===== config.mk =====
export PLATFORM = ihp-sg13g2
export DESIGN_NAME = ysyx_22041207_wb_arb
export DESIGN_NICKNAME = d
export VERILOG_FILES = /design/src/rtl/ysyx_22041207_pkg.sv /design/src/rtl/ysyx_22041207_wb_fifo.sv /design/src/rtl/ysyx_22041207_wb_arb.sv
export SDC_FILE = /design/constraint.sdc
export NUM_CORES = 1
export LEC_CHECK = 0
export BUFFER_PORTS_ARGS = -buffer_cell sg13g2_buf_4
export CORE_ASPECT_RATIO = 1.1
export CORE_MARGIN = 35
export CORE_UTILIZATION = 60
export CTS_BUF_LIST = sg13g2_buf_4 sg13g2_buf_8
export DETAILED_ROUTE_END_ITERATION = 8
export HOLD_SLACK_MARGIN = 0.02
export PLACE_DENSITY = 0.88
export SLEW_MARGIN = 10
export SYNTH_ARGS = -nofsm -noshare
export SYNTH_HDL_FRONTEND = slang
export SYNTH_HIERARCHICAL = 1
export SYNTH_SLANG_ARGS = --single-unit

===== constraint.sdc =====
create_clock -name clk -period 2.23 [get_ports clk]
set_clock_uncertainty 0.2 [all_clocks]
set_input_delay 0.3345 -clock clk [delete_from_list [all_inputs] [get_ports clk]]
set_output_delay 0.3345 -clock clk [all_outputs]
set_load 0.01 [all_outputs]

===== src/rtl/ysyx_22041207_pkg.sv =====
// rtl/ysyx_22041207_pkg.sv - shared writeback arbiter types and constants

package ysyx_22041207_pkg;

   localparam int REG_ADDR_W = 5;

   // Which requester owned the regfile write port most recently
   typedef enum logic {
      GNT_EXU = 1'b0,
      GNT_LSU = 1'b1
   } grant_e;

endpackage


===== src/rtl/ysyx_22041207_wb_fifo.sv =====
// rtl/ysyx_22041207_wb_fifo.sv - LSU result buffer, DEPTH entries, no push-through when full

module ysyx_22041207_wb_fifo #(
   parameter int DEPTH = 2,
   parameter int WIDTH = 69
) (
   input  logic             clk,
   input  logic             rst_n,
   input  logic             in_tvalid,
   output logic             in_tready,
   input  logic [WIDTH-1:0] in_tdata,
   output logic             out_tvalid,
   input  logic             out_tready,
   output logic [WIDTH-1:0] out_tdata
);

   localparam int PW = $clog2(DEPTH);
   localparam int CW = PW + 1;

   logic [WIDTH-1:0] mem [DEPTH];
   logic [PW-1:0]    wptr;
   logic [PW-1:0]    rptr;
   logic [CW-1:0]    count;
   logic             push;
   logic             pop;

   // Ready depends on occupancy only, so a full buffer never accepts even while popping
   assign in_tready  = (count < CW'(DEPTH));
   assign out_tvalid = (count != '0);
   assign out_tdata  = mem[rptr];
   assign push       = in_tvalid & in_tready;
   assign pop        = out_tvalid & out_tready;

   // Payload storage needs no reset; validity is tracked by count
   always_ff @(posedge clk) begin
      if (push) mem[wptr] <= in_tdata;
   end

   // Pointers wrap naturally because DEPTH is a power of two
   always_ff @(posedge clk or negedge rst_n) begin
      if (!rst_n) begin
         wptr  <= '0;
         rptr  <= '0;
         count <= '0;
      end else begin
         if (push) wptr <= wptr + PW'(1);
         if (pop)  rptr <= rptr + PW'(1);
         case ({push, pop})
            2'b10:   count <= count + CW'(1);
            2'b01:   count <= count - CW'(1);
            default: count <= count;
         endcase
      end
   end

endmodule


===== src/rtl/ysyx_22041207_wb_arb.sv =====
// rtl/ysyx_22041207_wb_arb.sv - EXU/LSU regfile write-port arbiter; YSYX_22041207_WB_ARB_PERF_EN adds perf counters

module ysyx_22041207_wb_arb
   import ysyx_22041207_pkg::*;
#(
   parameter int DEPTH = 2,
   parameter int XLEN  = 64
) (
   input  logic                  clk,
   input  logic                  rst_n,
   input  logic                  exu_valid,
   output logic                  exu_ready,
   input  logic                  exu_wen,
   input  logic [REG_ADDR_W-1:0] exu_rd,
   input  logic [XLEN-1:0]       exu_wdata,
   input  logic                  lsu_valid,
   output logic                  lsu_ready,
   input  logic [REG_ADDR_W-1:0] lsu_rd,
   input  logic [XLEN-1:0]       lsu_wdata,
   output logic                  rf_wen,
   output logic [REG_ADDR_W-1:0] rf_waddr,
   output logic [XLEN-1:0]       rf_wdata
`ifdef YSYX_22041207_WB_ARB_PERF_EN
   ,
   output logic [31:0]           perf_conflict,
   output logic [31:0]           perf_lsu_full
`endif
);

   localparam int FW = REG_ADDR_W + XLEN;

   logic                  head_valid;
   logic [FW-1:0]         head_data;
   logic [REG_ADDR_W-1:0] head_rd;
   logic                  exu_cand;
   logic                  lsu_cand;
   logic                  gnt_exu;
   logic                  gnt_lsu;
   grant_e                last_grant;

   ysyx_22041207_wb_fifo #(
      .DEPTH (DEPTH),
      .WIDTH (FW)
   ) u_fifo (
      .clk        (clk),
      .rst_n      (rst_n),
      .in_tvalid  (lsu_valid),
      .in_tready  (lsu_ready),
      .in_tdata   ({lsu_rd, lsu_wdata}),
      .out_tvalid (head_valid),
      .out_tready (gnt_lsu),
      .out_tdata  (head_data)
   );

   assign head_rd  = head_data[XLEN +: REG_ADDR_W];
   assign exu_cand = exu_valid & exu_wen;
   assign lsu_cand = head_valid;

   // Sole candidate wins; on conflict the one not granted last time wins
   always_comb begin
      gnt_exu = 1'b0;
      gnt_lsu = 1'b0;
      if (exu_cand && lsu_cand) begin
         gnt_exu = (last_grant == GNT_LSU);
         gnt_lsu = (last_grant == GNT_EXU);
      end else begin
         gnt_exu = exu_cand;
         gnt_lsu = lsu_cand;
      end
   end

   // Non-writing EXU instructions retire without touching the port
   assign exu_ready = (exu_valid & ~exu_wen) | gnt_exu;

   // Registered write port; rd=0 still consumes the grant but never writes
   always_ff @(posedge clk or negedge rst_n) begin
      if (!rst_n) begin
         rf_wen     <= 1'b0;
         rf_waddr   <= '0;
         rf_wdata   <= '0;
         last_grant <= GNT_LSU;
      end else begin
         rf_wen <= 1'b0;
         if (gnt_exu) begin
            rf_wen     <= (exu_rd != '0);
            rf_waddr   <= exu_rd;
            rf_wdata   <= exu_wdata;
            last_grant <= GNT_EXU;
         end else if (gnt_lsu) begin
            rf_wen     <= (head_rd != '0);
            rf_waddr   <= head_rd;
            rf_wdata   <= head_data[XLEN-1:0];
            last_grant <= GNT_LSU;
         end
      end
   end

`ifdef YSYX_22041207_WB_ARB_PERF_EN
   // Saturating event counters for port conflicts and LSU back-pressure
   always_ff @(posedge clk or negedge rst_n) begin
      if (!rst_n) begin
         perf_conflict <= '0;
         perf_lsu_full <= '0;
      end else begin
         if (exu_cand && lsu_cand && perf_conflict != '1)
            perf_conflict <= perf_conflict + 32'd1;
         if (lsu_valid && !lsu_ready && perf_lsu_full != '1)
            perf_lsu_full <= perf_lsu_full + 32'd1;
      end
   end
`endif

endmodule


# == Yosys cells after proc, flatten, opt, wreduce, memory -nomap -nowiden ==
# Memory sizes are Yosys's and may differ from the RTL's.
# Cells that the tools add are included.
# word_totals
reg_bits,75
mem_bits_rw,138
inputBits,143
wordCells,41
n_memories,1
# classes
n_addsub,4
magnitude_cmp,1
n_eq_ne,2
muxes,13
bitwise,7
reduce_logical,6
# memory_table
name,depth,word_bits,read_ports,rd_clocked_by_memory_dff,wr,line,source
u_fifo.mem,2,69,1,0,1,ysyx_22041207_wb_fifo.sv:20,logic [WIDTH-1:0] mem [DEPTH];
# ops
cell,n
$mux 64,2
$mux 5,2
$reduce_bool 5->1,2
$mux 1,8
$reduce_bool 2->1,3
$and 1x1->1,4
$pmux 2 s2,1
$add 1x1->1 const B,2
$add 2x1->2 const B,1
$eq 2x1->1 const B,1
$eq 2x2->1 const B,1
$lt 2x2->1 const B,1
$not 1->1,2
$sub 2x1->2 const B,1
$logic_and 1x1->1,1
$or 1x1->1,1

# == Depth between registers and ports, before layout ==
# Gate-level depths: netlist (run 1).
# depth
ltp_word,6
ltp_mapped,9
mapped_depth_nobuf,7

# == Hierarchy ==
# Netlist (run 1), hierarchy kept.
# modules_own_cells
module,instances,cells_each,area_per_inst_um2,seq_area_each_um2
ysyx_22041207_wb_fifo,1,391,11369.0,6956.4
ysyx_22041207_wb_arb,1,391,6245.2,3478.2

# == Least setup slack after synthesis (run 1) ==
# OpenSTA, ideal clock, no wires.
# synth_path
path_type,register to register
from,reg u_fifo.count[1]
to,reg u_fifo.count[0]
setup_time_ns,0.125
arrival_ns,0.984
required_time_ns,1.905
path_slack_ns,0.921
path_stages_with_launch,10
n_path_buf,2
period_less_slack_ns,1.309
cell_sequence,dfrbpq_1 -> or2_2 -> nand2_2 -> nand3_1 -> buf_2 -> buf_2 -> and2_1 -> nand2_1 -> a21o_1 -> nand3_1
# synth_via
elab_chain_cells,6
# synth_rtl
element,line,source
"start, declared",ysyx_22041207_wb_fifo.sv:23,logic [CW-1:0] count;
"start signal, assigned",ysyx_22041207_wb_fifo.sv:49,2'b10: count <= count + CW'(1);
"start signal, assigned",ysyx_22041207_wb_fifo.sv:50,2'b01: count <= count - CW'(1);
"start signal, assigned",ysyx_22041207_wb_fifo.sv:51,default: count <= count;
$reduce_bool 2->1 (*),ysyx_22041207_wb_fifo.sv:29,assign out_tvalid = (count != '0);
via head_valid,ysyx_22041207_wb_arb.sv:32,logic head_valid;
$logic_and 1x1->1,ysyx_22041207_wb_arb.sv:63,if (exu_cand && lsu_cand) begin
$mux 1 (*),ysyx_22041207_wb_arb.sv:63,
via gnt_lsu,ysyx_22041207_wb_arb.sv:38,logic gnt_lsu;
$and 1x1->1 (*),ysyx_22041207_wb_fifo.sv:32,assign pop = out_tvalid & out_tready;
$eq 2x1->1 or $eq 2x2->1 (tied branches),ysyx_22041207_wb_fifo.sv:48,"case ({push, pop})"
$pmux 2 s2 or $reduce_bool 2->1 (tied branches),-,
# The timed path passes the listed nets; every way through them passes the cells marked *.
# A chain may end at the register's enable or synchronous reset.

# == Final worst setup path (run 1) ==
# layout_path
from,reg u_fifo.count[1]
to,reg rf_wdata[11]
# layout_via
elab_chain_cells,4
# layout_rtl
element,line,source
$reduce_bool 2->1 (*),ysyx_22041207_wb_fifo.sv:29,
via head_valid,ysyx_22041207_wb_arb.sv:32,
$logic_and 1x1->1,ysyx_22041207_wb_arb.sv:63,
$mux 1,ysyx_22041207_wb_arb.sv:63,
$mux 64 or $reduce_bool 2->1 (tied branches),-,
"end signal, assigned",ysyx_22041207_wb_arb.sv:87,rf_wdata <= exu_wdata;
"end signal, assigned",ysyx_22041207_wb_arb.sv:92,rf_wdata <= head_data[XLEN-1:0];
"end, declared",ysyx_22041207_wb_arb.sv:22,output logic [XLEN-1:0] rf_wdata
# Marked as above.

==> results of run 1 <==
==> layer usage <==
| layer | wire length (um) | up-vias | global-route usage |
|---|---|---|---|
| Metal5 | 1 | - | 0 |
| Metal4 | 935 | 2 | 0.00266 |
| Metal3 | 16500 | 99 | 0.131 |
| Metal2 | 21300 | 3009 | 0.215 |
| Metal1 | - | 3611 | - |
==> where the power goes <==
| group | switching (mW) | total (mW) | internal, mW |
|---|---|---|---|
| Sequential | 0.683 | 8.52 | 7.84 |
| Clock | 0.913 | 2.04 | 1.12 |
| Combinational | 1.92 | 4.65 | 2.73 |
| Total | 3.51 | 15.2 | 11.7 |
==> critical path, delay by kind of cell, from the launching register on <==
family | cells | cell delay, ns
DFF | 1 | 0.22
buffers and inverters | 2 | 0.44
and+or+nand+nor | 5 | 0.68
==> logic make-up (layout without fill, tap and decap cells) <==
| group | after synthesis | after routing |
|---|---|---|
| AOI/OAI and AO/OA | 8 | 8 |
| xor gates and xnor gates | 2 | 2 |
| buffers and inverters | 58 | 348 |
| DFF | 213 | 213 |
| muxes | 209 | 209 |
| other | 1 | 138 |
| and+or+nand+nor | 291 | 291 |
==> sequential cells by signal (all words and copies together) (netlist names) <==
| signal | cells |
|---|---|
| u_fifo/wptr | 1 |
| u_fifo/count | 2 |
| u_fifo/rptr | 1 |
| rf_wdata | 64 |
| u_fifo/mem | 138 |
| rf_wen | 1 |
| last_grant | 1 |
| rf_waddr | 5 |
==> cell type report <==
| cell class | count | area [um2] |
|---|---|---|
| tie | 138 | 1000 |
| sequential | 213 | 10400 |
| multi-input combinational | 510 | 6340 |
| fill | 1078 | 5890 |
| timing repair buffer | 312 | 3900 |
| inverter | 2 | 10.9 |
| clock buffer | 34 | 802 |
==> layout by cell type (no fill, tap or decap), drive strengths merged <==
master       netlist  routed
buf               56     344
dfrbpq           213     213
mux2             209     209
nand2            141     141
nand3            139     139
tiehi              1     138
o21ai              6       6
and2               2       2
or4                2       2
inv                2       2
dlygate4sd3        0       2
xnor2              2       2
nor2b              2       2
and3               1       1
a21oi              1       1
or2                1       1
nand2b             1       1
nor2               1       1
a21o               1       1
nand3b             1       1
==> worst max-delay path by stage <==
stage / endpoint / start / slack [ns]
finish: rf_wdata[11] / u_fifo/count[1] / 0.57
floorplan: u_fifo/count[0] / u_fifo/count[1] / 0.92
CTS: rf_wdata[30] / u_fifo/count[1] / 0.55
global route: rf_wdata[30] / u_fifo/count[1] / 0.43
detailed placement: u_fifo/mem[1][35] / lsu_valid / 0.54
global placement: u_fifo/mem[1][36] / lsu_valid / 0.59
==> through the flow <==
| step | power [mW] | utilization | instance area, um2 | setup WS, ns | hold WS, ns |
|---|---|---|---|---|---|
| final | 15.2 | 0.793 | 22500 | 0.573 | 0.0490 |
| after global routing | 15.9 | 0.793 | 22500 | 0.430 | 0.0232 |
| after CTS | 15.3 | 0.791 | 22500 | 0.552 | 0.0323 |
| after detailed placement | 13.2 | 0.763 | 21700 | 0.536 | 0.0985 |
| after global placement | 13.0 | 0.763 | 21700 | 0.590 | 0.0921 |
| after floorplan | 11.5 | - | 18600 | 0.921 | 0.0809 |
==> timing repair <==
| action | CTS | global route |
|---|---|---|
| setup buffers | 0 | 0 |
| hold buffers | 0 | 2 |
| hold endpoints to repair | 0 | 2 |
==> results.txt, run 1 <==
Measured against its own limit, the worst slew margin works out to 0.896. The H-tree was split into 2 levels. The run finished with clean final reports. The endpoint of the worst hold-timing path is rf_wdata[63]. The max-cap violation count came out at 0. The I/O pin total is 215.

In this run, synthesis produced a sequential element count of 213. The actual transition at the worst max-transition pin is 0.261 ns. From left edge to right edge, the die measures 233 um.

Clock-pin slew was measured on the worst setup and hold paths at 0.03 ns. The worst register-to-register path has a depth of 7. The global-route usage over all layers is 0.0851. The via density per instance came out at 5.56.

The final route contains 6,721 vias. The worst-case clock buffer depth came out at 3. The global-route wire length before repair is 56,000 um. The xor-xnor portion of the synthesized cell area came out at 0.00165.

The cell that appears most often on the critical path is sg13g2_nand3_1. The biggest area contributor in the post-synthesis netlist is sg13g2_dfrbpq_1. The number of iterations in the first detailed-routing pass is 4.

The worst setup path is of the reg2reg kind. The final net count is 1,352. TritonCTS built the clock tree. The via count of the first global-routing pass is 7,269.

The number of sinks on the clock net came out at 213. The detailed-route DRC error count came out at 0. The worst flop-to-flop path endpoint is rf_wdata[11]. The number of warning messages in the yosys log is 4.

The number of buffers inserted during clock tree synthesis came out at 32. The final hold violation count came out at 0. In the finished design, the share of the clock period the worst path needs comes to 0.743. Measured along the y axis, the die boundary spans 250 um. The max-slew violation count is 0. The sum of net half-perimeters after detailed placement came out at 32,000 um. The tree is rooted in a sg13g2_buf_8. After synthesis, the largest family of logic cells by area is multiplexers.

After detailed routing, the average wire length per cell comes to 32.0 um. The later pin in the worst-skew pair is clocked with a latency of 0.27 ns. The count of antenna-violating nets left after detailed routing is 0. After routing, the total negative slack on setup checks comes to 0 ns.

The total number of tap cells came out at 0. In this run the most critical hold path is launched from exu_wdata[63]. The largest individual stage delay along the critical path comes from the cell sg13g2_buf_1. After synthesis, the cell types taking the most area are sg13g2_dfrbpq_1 59%, sg13g2_mux2_1 21%, sg13g2_nand3_1 7.2%, sg13g2_nand2_1 5.8%, sg13g2_buf_8 1.3%. sg13g2_dfrbpq_1 is the most common cell in the netlist. The max-fanout violation count is 0. The core area is 0.0284 mm2. The power density over the cells is 676 mW/mm2.

The top cell type's share of synthesized area is 0.592. The number of diodes added for antenna fixing is 0. The number of rows created at floorplan is 46. The routability congestion estimate is 0.563. The starting density of the core came out at 0.621. The leakage power total came out at 557 nW. The cell count after placement is 1,173. From synthesis to final layout, the design area changed by 27.7%. The starting DRC count in detailed routing came out at 333. Once the clock tree was built, the resizer swapped 0 gates to a different size.

Of all nets on the critical path, the largest fanout is 8. The number of setup violations in the final report is 0. In the synthesized netlist the dominant register cell turns out to be sg13g2_dfrbpq_1.

The post-synthesis compound-gate area fraction is 0.00464. The floorplan step defined a die boundary enclosing 0.0583 mm2. The type of the tightest min-delay check is in2reg.

The aggregate global routing overflow came out at 0. The area of the mapped netlist is 0.0176 mm2. The post-route minimum period is 1.66 ns. For this run, the slowest stage of the critical path takes 0.25 ns.

The synthesized instance count is 782. The reg-to-reg setup timing slack came out at 0.57 ns. Ranked by instance count, the synthesized netlist is headed by 213 x sg13g2_dfrbpq_1, 200 x sg13g2_mux2_1, 140 x sg13g2_nand2_1, 139 x sg13g2_nand3_1, 21 x sg13g2_buf_2.

The peak clock frequency supported by timing came out at 603 MHz. STA classifies the critical path startpoint as a flip-flop. The critical path required time came out at 2.17 ns. For this run, the number of standard cells in the final layout without fillers is 1,209. The initial antenna violation count was 0. The startpoint identified for the worst register-to-register timing path is u_fifo/count[1]. The worst hold path cell count is 3. Setup repair after global routing left no endpoint under its margin. Of the cells placed in the final design, the portion with a size suffix greater than 1 is 0.234.

The worst setup path is captured at a flip-flop. Data on the critical path arrives at its endpoint at 1.60 ns. The total wire length after detailed routing came out at 38,700 um.

The multiplexer area fraction after synthesis is 0.216. The number of I/O port buffers is 214. Of the total synthesized cell area, the portion taken by AND, OR, NAND and NOR gates is 0.137. The share of synthesized area occupied by flip-flops and latches came out at 0.592. The worst vdd rail ir drop is 8.30 mV.

The distinct cell type count after synthesis is 26. The signal on the critical path passes through or2_2 -> nand2_2 -> nand3_1 -> buf_1 -> buf_1 -> nand3_1 -> nand3_1. Entering global routing, the biggest net connects 9 pins.

The per-instance average area after synthesis came out at 22.5 um2.
(Power assumes the default switching activity.)
==> run 2: changes to the inputs <==
Settings changed: ABC_AREA set to 1, CORE_UTILIZATION 60 to 57, PLACE_DENSITY 0.88 to 0.84.
Clock period 2.23 ns to 1.7 ns, I/O delays scaled along.
==> run 2 against run 1 <==
  * Area after synthesis up 6.4%
  * Flip-flop and latch count unchanged
  * Non-clock buffer count up 158
  * Global-route usage up 0.41 points
  * Sequential power up 27%
  * Count of clock-buffer cells in the layout unchanged
  * Total power up 31%
  * Largest power group unchanged
  * Highest routed layer is now Metal4
==> results.txt, run 2 <==
The flow ran to the end, and the final reports show no timing, DRC or antenna violations. The internal power of the cells came out at 14.8 mW. The library cell occupying the most area in the post-synthesis netlist is sg13g2_dfrbpq_1.

After synthesis, the most frequently instantiated cells are 216 x sg13g2_nand2_1, 213 x sg13g2_dfrbpq_1, 139 x sg13g2_o21ai_1, 74 x sg13g2_inv_1, 74 x sg13g2_nand2_2. The worst setup path is captured at a flip-flop. The critical path required time is 1.62 ns.

The max-slew violation count was 0. Leaving out fill and tap cells, the most frequent cell in the layout is sg13g2_buf_4. The final-layout fill cell count is 1,202.

Sorting the synthesized cells by area gives the leading types as sg13g2_dfrbpq_1 56%, sg13g2_nand2_1 8.4%, sg13g2_o21ai_1 6.7%, sg13g2_mux2_1 6.7%, sg13g2_nand2_2 4.3%. In this run, synthesis produced a sequential element count of 213. The detailed-route DRC error count came out at 0. The overall via count from detail_route is 8,560.

The share of the Yosys chip area taken by registers is 0.557. The actual transition at the worst max-transition pin came out at 0.290 ns. The worst path needs 1.64 ns of the cycle, external delays included. The power share of the sequential group came out at 0.544. The distinct cell type count after synthesis came out at 24. The share of synthesized area in the top cell type comes to 0.557. The number of diodes added for antenna fixing came out at 0. During tapcell insertion the tool placed 0 well taps.

The tree is rooted in a sg13g2_buf_8. The aggregate global routing overflow came out at 0. Input and output buffers added on the ports amount to 214. The area of the mapped netlist is 0.0187 mm2. The category of the worst setup path launch point is an input port. The via density per instance came out at 5.39.

The share of final-layout standard cells stronger than drive strength 1 came out at 0.220. The setup TNS is 0 ns. The leakage power total came out at 652 nW. The number of post-CTS setup repair buffers is 0. The number of sinks on the clock net came out at 213.

Among all cell types in the netlist, the one instantiated most often is sg13g2_nand2_1. The number of warning messages in the yosys log is 4. The final worst setup slack came out at 0.0608 ns. The post-route total power came out at 19.9 mW.

The highest net fanout along the worst path is 8. The global-route usage over all layers is 0.0892. The die outline width is 243 um. The number of buffers inserted during clock tree synthesis is 32.

The initial antenna violation count is 0. The placed instances occupy a cell area of 0.0223 mm2. Prior to clock tree synthesis, the placed netlist has a worst setup slack of 0.158 ns. The routability congestion estimate is 0.553. The largest register by flop count is u_fifo/mem. The power density over the cells is 786 mW/mm2.

The per-instance average area after synthesis is 18.6 um2. The synthesized instance count is 1,009. Relative to the synthesized area, the layout overhead comes to 35.2%. The max-cap violation count is 0. The headroom to the max-slew limit is 0.884. TritonCTS built the clock tree. After detailed routing, the average wire length per cell comes to 27.6 um. The number of rows created at floorplan came out at 49. For this configuration, the core starts out at a cell density of 0.586. The worst setup path is of the in2reg kind. The worst vdd rail ir drop came out at 16.5 mV.

The switching part of the total power came out at 0.259. The total area inside the core boundary comes to 0.0320 mm2. The count of antenna-violating nets left after detailed routing is 0. The final hold violation count is 0. Data arrives at the worst endpoint at 1.56 ns. Clock-pin slew was measured on the worst setup and hold paths at 0.03 ns.

The number of iterations in the first detailed-routing pass came out at 5. Entering global routing, the biggest net connects 9 pins. The clock insertion delay at the later pin of the skew report is 0.27 ns. The largest registers in the layout are u_fifo/mem x138, rf_wdata x64, rf_waddr x5. For this run, the top clock speed supported by timing is 610 MHz. The maximum level of the CTS H-tree came out at 2. In the layout the commonest cells are 221 x sg13g2_buf_4, 216 x sg13g2_nand2_1, 213 x sg13g2_dfrbpq_1. The portion of the clock cycle consumed by the worst path in the final layout is 0.964.

For this design the total switching power over the nets is 5.16 mW. The cell area after layout came out at 0.0254 mm2. In the synthesized netlist the dominant register cell turns out to be sg13g2_dfrbpq_1. The die height came out at 260 um. The path class of the tightest hold or removal check is reg2reg. The flip-flop count of the largest register, all copies and words added is 138. The sum of net half-perimeters after detailed placement came out at 31,600 um. No sink is reached through more buffers than the 3 on the longest clock path.

The final layout contains 1,731 nets. The via count of the first global-routing pass is 8,797. The max-fanout violation count is 0. The total wire length after detailed routing is 43,900 um. The global-route wire length before repair came out at 64,700 um. The clock share of power is 0.134.

Setup violations remaining at the end of the flow were counted as 0. Of the total power, combinational logic draws 0.322. The I/O pin total is 215. The starting DRC count in detailed routing is 575.

Setup repair after global routing left no endpoint under its margin. The overall die area is 0.0632 mm2.
run 2: changes by cell type in the layout (fill, tap and decap cells not counted), moves of 71 or more:
cell | previous run | this run
sg13g2_mux2_1 | 200 | 69
sg13g2_a21oi_1 | 0 | 71
sg13g2_inv_1 | 2 | 74
sg13g2_nand2_1 | 140 | 216
sg13g2_o21ai_1 | 6 | 139
sg13g2_nand2_2 | 1 | 74
sg13g2_nand3_1 | 139 | 2
sg13g2_dlygate4sd3_1 | 2 | 140
sg13g2_nor2b_1 | 1 | 72
run 2: path summary, 6_finish.rpt:
| check | slack (ns) | end | depth (start not counted) | start |
|---|---|---|---|---|
| max in group asynchronous | 0.48 | u_fifo/wptr | 4 | rst_n |
| min | 0.09 | u_fifo/mem[0][22] | 2 | u_fifo/mem[0][22] |
| min in group asynchronous | 0.40 | rf_wdata[53] | 2 | rst_n |
| max | 0.06 | u_fifo/mem[1][18] | 9 | lsu_valid |
| min reg2reg | 0.09 | u_fifo/mem[0][22] | 2 | u_fifo/mem[0][22] |
| max reg2reg | 0.13 | rf_wdata[28] | 10 | u_fifo/count[1] |
run 2: final cells by class:
type | count | area [um2] | area share
Multi-Input combinational cell | 655 | 6320 | 0.249
Timing Repair Buffer | 470 | 6350 | 0.251
Tie cell | 138 | 1000 | 0.0395
Clock buffer | 34 | 802 | 0.0316
Sequential cell | 213 | 10400 | 0.412
Inverter | 78 | 439 | 0.0173
run 2: repair_timing:
item | CTS | global route
endpoints found under the setup margin | 0 | 1
hold endpoints to repair | 210 | 0
gates resized for setup | 0 | 1
hold buffers | 140 | 0
run 2: cells by family (layout without fill, tap and decap cells):
family | after synthesis | count (layout) | synth area share
buf+inv | 140 | 582 | 0.106
mux | 69 | 69 | 0.0668
other cells | 1 | 138 | 0.000387
flops | 213 | 213 | 0.557
compound gates | 211 | 211 | 0.102
simple gates | 373 | 373 | 0.167
xor+xnor | 2 | 2 | 0.00155
run 2: power by group through the flow:
stage	clock [mW]	sequential [mW]	combinational, mW
2_1_floorplan	0	10.8	4.69
5_1_grt	2.86	11.0	7.06
6_report	2.67	10.8	6.43
4_1_cts	2.67	10.8	6.35
3_3_place_gp	0	10.8	5.91
3_5_place_dp	0	10.8	6.10
run 2: layer usage:
layer / vias to the layer above / GRT usage / wire, um
Metal5: - / 0 / 0
Metal1: 4445 / - / -
Metal4: 0 / 0.00309 / 1640
Metal2: 3888 / 0.244 / 25600
Metal3: 227 / 0.121 / 16600
run 2: per-stage QoR:
step / util / hold slack (ns) / std cells
6_report: 0.792 / 0.0897 / 1588
5_1_grt: 0.792 / 0.104 / 1588
4_1_cts: 0.792 / 0.0906 / 1588
3_5_place_dp: 0.696 / 0.0807 / 1414
3_3_place_gp: 0.696 / 0.0766 / 1414
2_1_floorplan: - / 0.0663 / 1146
run 2: critical path, cell delays in order:
cell and delay [ns]:
sg13g2_dlygate4sd3_1 0.40, sg13g2_buf_4 0.10, sg13g2_nand2_2 0.06, sg13g2_inv_2 0.05
sg13g2_nand2_2 0.07, sg13g2_buf_1 0.20, sg13g2_buf_1 0.23, sg13g2_nand2_1 0.11
sg13g2_o21ai_1 0.07
==> run 3: changes to the inputs <==
Settings changed: CORE_UTILIZATION 57 to 45, PLACE_DENSITY 0.84 to 0.68.
==> run 3 against run 2 <==
  * Final area increased by 0.46%
  * Total power decreased by 0.22%
  * Final cell count decreased by 0.13%
  * Via count decreased by 5.3%
  * Utilization decreased by 16 points
  * Register-to-register slack improved by 0.06 ns
  * Sequential share of layout area decreased by 0.19 points
  * Combinational power about the same
  * Die area increased by 19%
==> results.txt, run 3 (synthesized netlist as in run 2, its figures left out) <==
Dividing the detail-routed via count by the number of cells gives 5.11. The post-route minimum period is 1.57 ns. Along the worst path, the maximum fanout reaches 8. The max-fanout violation count came out at 0. The number of buffers inserted during clock tree synthesis came out at 32.

The post-route worst hold slack is 0.0882 ns. The worst vdd rail ir drop came out at 10.2 mV. In this run the top signal layer used is Metal4. In this run the core area contains 55 standard-cell rows.

The largest registers in the layout are u_fifo/mem x138, rf_wdata x64, rf_waddr x5. The aggregate global routing overflow is 0. Tap insertion was completed with 0 tapcells. The final hold violation count is 0. In this run the horizontal extent of the chip is 265 um. The critical path in this run is classified as in2reg. The number of I/O port buffers came out at 214. The portion of the clock cycle consumed by the worst path in the final layout is 0.923. The count of nets left with antenna violations once routing finished came out at 0.

The final net count is 1,729. STA puts the critical path data required time at 1.63 ns. The initial utilization of the core area, before any placement, comes to 0.464. The largest net degree at the start of global routing is 9.

The core area is 0.0404 mm2. The number of resized instances in the post-cts repair step is 0. Once the clock tree was built, the setup fixing pass inserted 0 buffers.

The routability congestion estimate is 0.542. The number of sinks on the clock net is 213. The clock insertion delay at the later pin of the skew report came out at 0.27 ns. In the detailed route, the total length drawn on Metal3 is 17,400 um. STA classifies the critical path endpoint as a flip-flop. The library cell used most frequently in the layout, excluding fill and tap cells, is sg13g2_buf_4.

The worst-case clock buffer depth came out at 3. The leakage power total is 1150 nW. In the global route stage, overall resource usage came out at 0.0699. The sum of net half-perimeters after detailed placement came out at 31,700 um.

In the final layout, the share of cells above drive strength 1 is 0.227. The initial antenna violation count came out at 0. The worst setup path is launched from an input port.

The die covers 0.0752 mm2. The worst-case setup slack after placement came out at 0.215 ns. Relative to the synthesized area, the layout overhead comes to 35.9%. TritonCTS built the clock tree.

Setup violations remaining at the end of the flow were counted as 0. The tightest min-delay check is of the reg2reg type. The max-slew violation count is 0. The filler-free cell count of the finished design is 1,586. The first global-routing pass estimated 61,000 um of wire. For the pin with the worst max-slew slack, the measured transition is 0.246 ns. The clock transition at the registers of the reported paths is 0.03 ns. The I/O pin total came out at 215.

After filler insertion, the fill cell instance count of the layout stands at 1,991. The headroom to the max-slew limit came out at 0.902. The peak clock frequency supported by timing is 637 MHz. The flip-flop count of the largest register, all copies and words added is 138. The cell count after placement is 1,412. The startpoint identified for the worst register-to-register timing path is u_fifo/count[1]. The repair_antennas step left the layout with diodes totalling 0.

The power density over the cells came out at 781 mW/mm2. For this block, the via count after detailed routing is 8,110. The max-cap violation count is 0. The final worst setup slack came out at 0.130 ns. The top cell types in the final layout, fill and taps aside, are 220 x sg13g2_buf_4, 216 x sg13g2_nand2_1, 213 x sg13g2_dfrbpq_1. The routed wire length on Metal4 is 544 um.

The via count of the first global-routing pass came out at 8,564. More flip-flops sit in one register than any other, and that register is u_fifo/mem. The critical path starts at lsu_valid. The root cell of the clock tree is sg13g2_buf_8. Measured along the y axis, the die boundary spans 284 um. The post-layout utilization of the core came out at 0.630. The beginning of the worst hold path is u_fifo/mem[1][53]. The maximum level of the CTS H-tree came out at 2. The first TritonRoute pass finished after 4 iterations. The starting DRC count in detailed routing came out at 300. After detailed routing, the average wire length per cell comes to 26.0 um. The Metal2 wire length came out at 23,200 um. The total wire length after detailed routing is 41,200 um.

The setup TNS came out at 0 ns. The run finished with clean final reports. The detailed-route DRC error count is 0. The data arrival time of the critical path is 1.50 ns.

Setup repair after global routing left no endpoint under its margin.
==> run 3: layer usage <==
layer	vias up	global-route usage
Metal5	-	0
Metal1	4440	-
Metal4	0	0.000451
Metal3	87	0.107
Metal2	3583	0.179
==> run 3: per-stage QoR <==
stage	area, um2	power [mW]
finish	25500	19.9
detailed placement	22400	17.1
CTS	25500	20.0
global placement	22400	17.0
floorplan	19700	15.4
global route	25500	21.0
==> run 3: final timing paths <==
kind                       cells past startpoint           endpoint  slack, ns
hold reg to reg                                2  u_fifo/mem[1][53]       0.09
hold / removal                                 2  u_fifo/mem[1][53]       0.09
setup reg to reg                               9       rf_wdata[25]       0.19
min in group asynchronous                      2       rf_wdata[30]       0.41
max in group asynchronous                      4       rf_wdata[43]       0.42
setup / recovery                               9  u_fifo/mem[0][24]       0.13
==> run 3: timing repair <==
action,4_1_cts,5_1_grt
endpoints found under the setup margin,0,0
hold endpoints to repair,209,2
hold buffers,139,1
==> run 3: where the power goes <==
group / internal (mW) / switching (mW)
clock network: 1.47 / 1.19
registers: 10.0 / 0.759
logic: 3.42 / 3.02
total: 14.9 / 4.97
==> run 3: area by class of cell <==
| type | instances | area (um2) | area share |
|---|---|---|---|
| tie cells | 138 | 1000 | 0.0393 |
| inverters | 78 | 439 | 0.0172 |
| flip-flops and latches | 213 | 10400 | 0.410 |
| multi-input cells | 655 | 6320 | 0.248 |
| clock buffers | 34 | 802 | 0.0315 |
| repair buffers | 468 | 6470 | 0.254 |
==> run 3: critical path, cell delays in order <==
cell                  delay (ns)
sg13g2_dlygate4sd3_1        0.37
sg13g2_buf_4                0.11
sg13g2_nand2_2              0.08
sg13g2_inv_2                0.05
sg13g2_nand2b_2             0.16
sg13g2_buf_8                0.14
sg13g2_buf_2                0.11
sg13g2_buf_1                0.11
sg13g2_o21ai_1              0.10
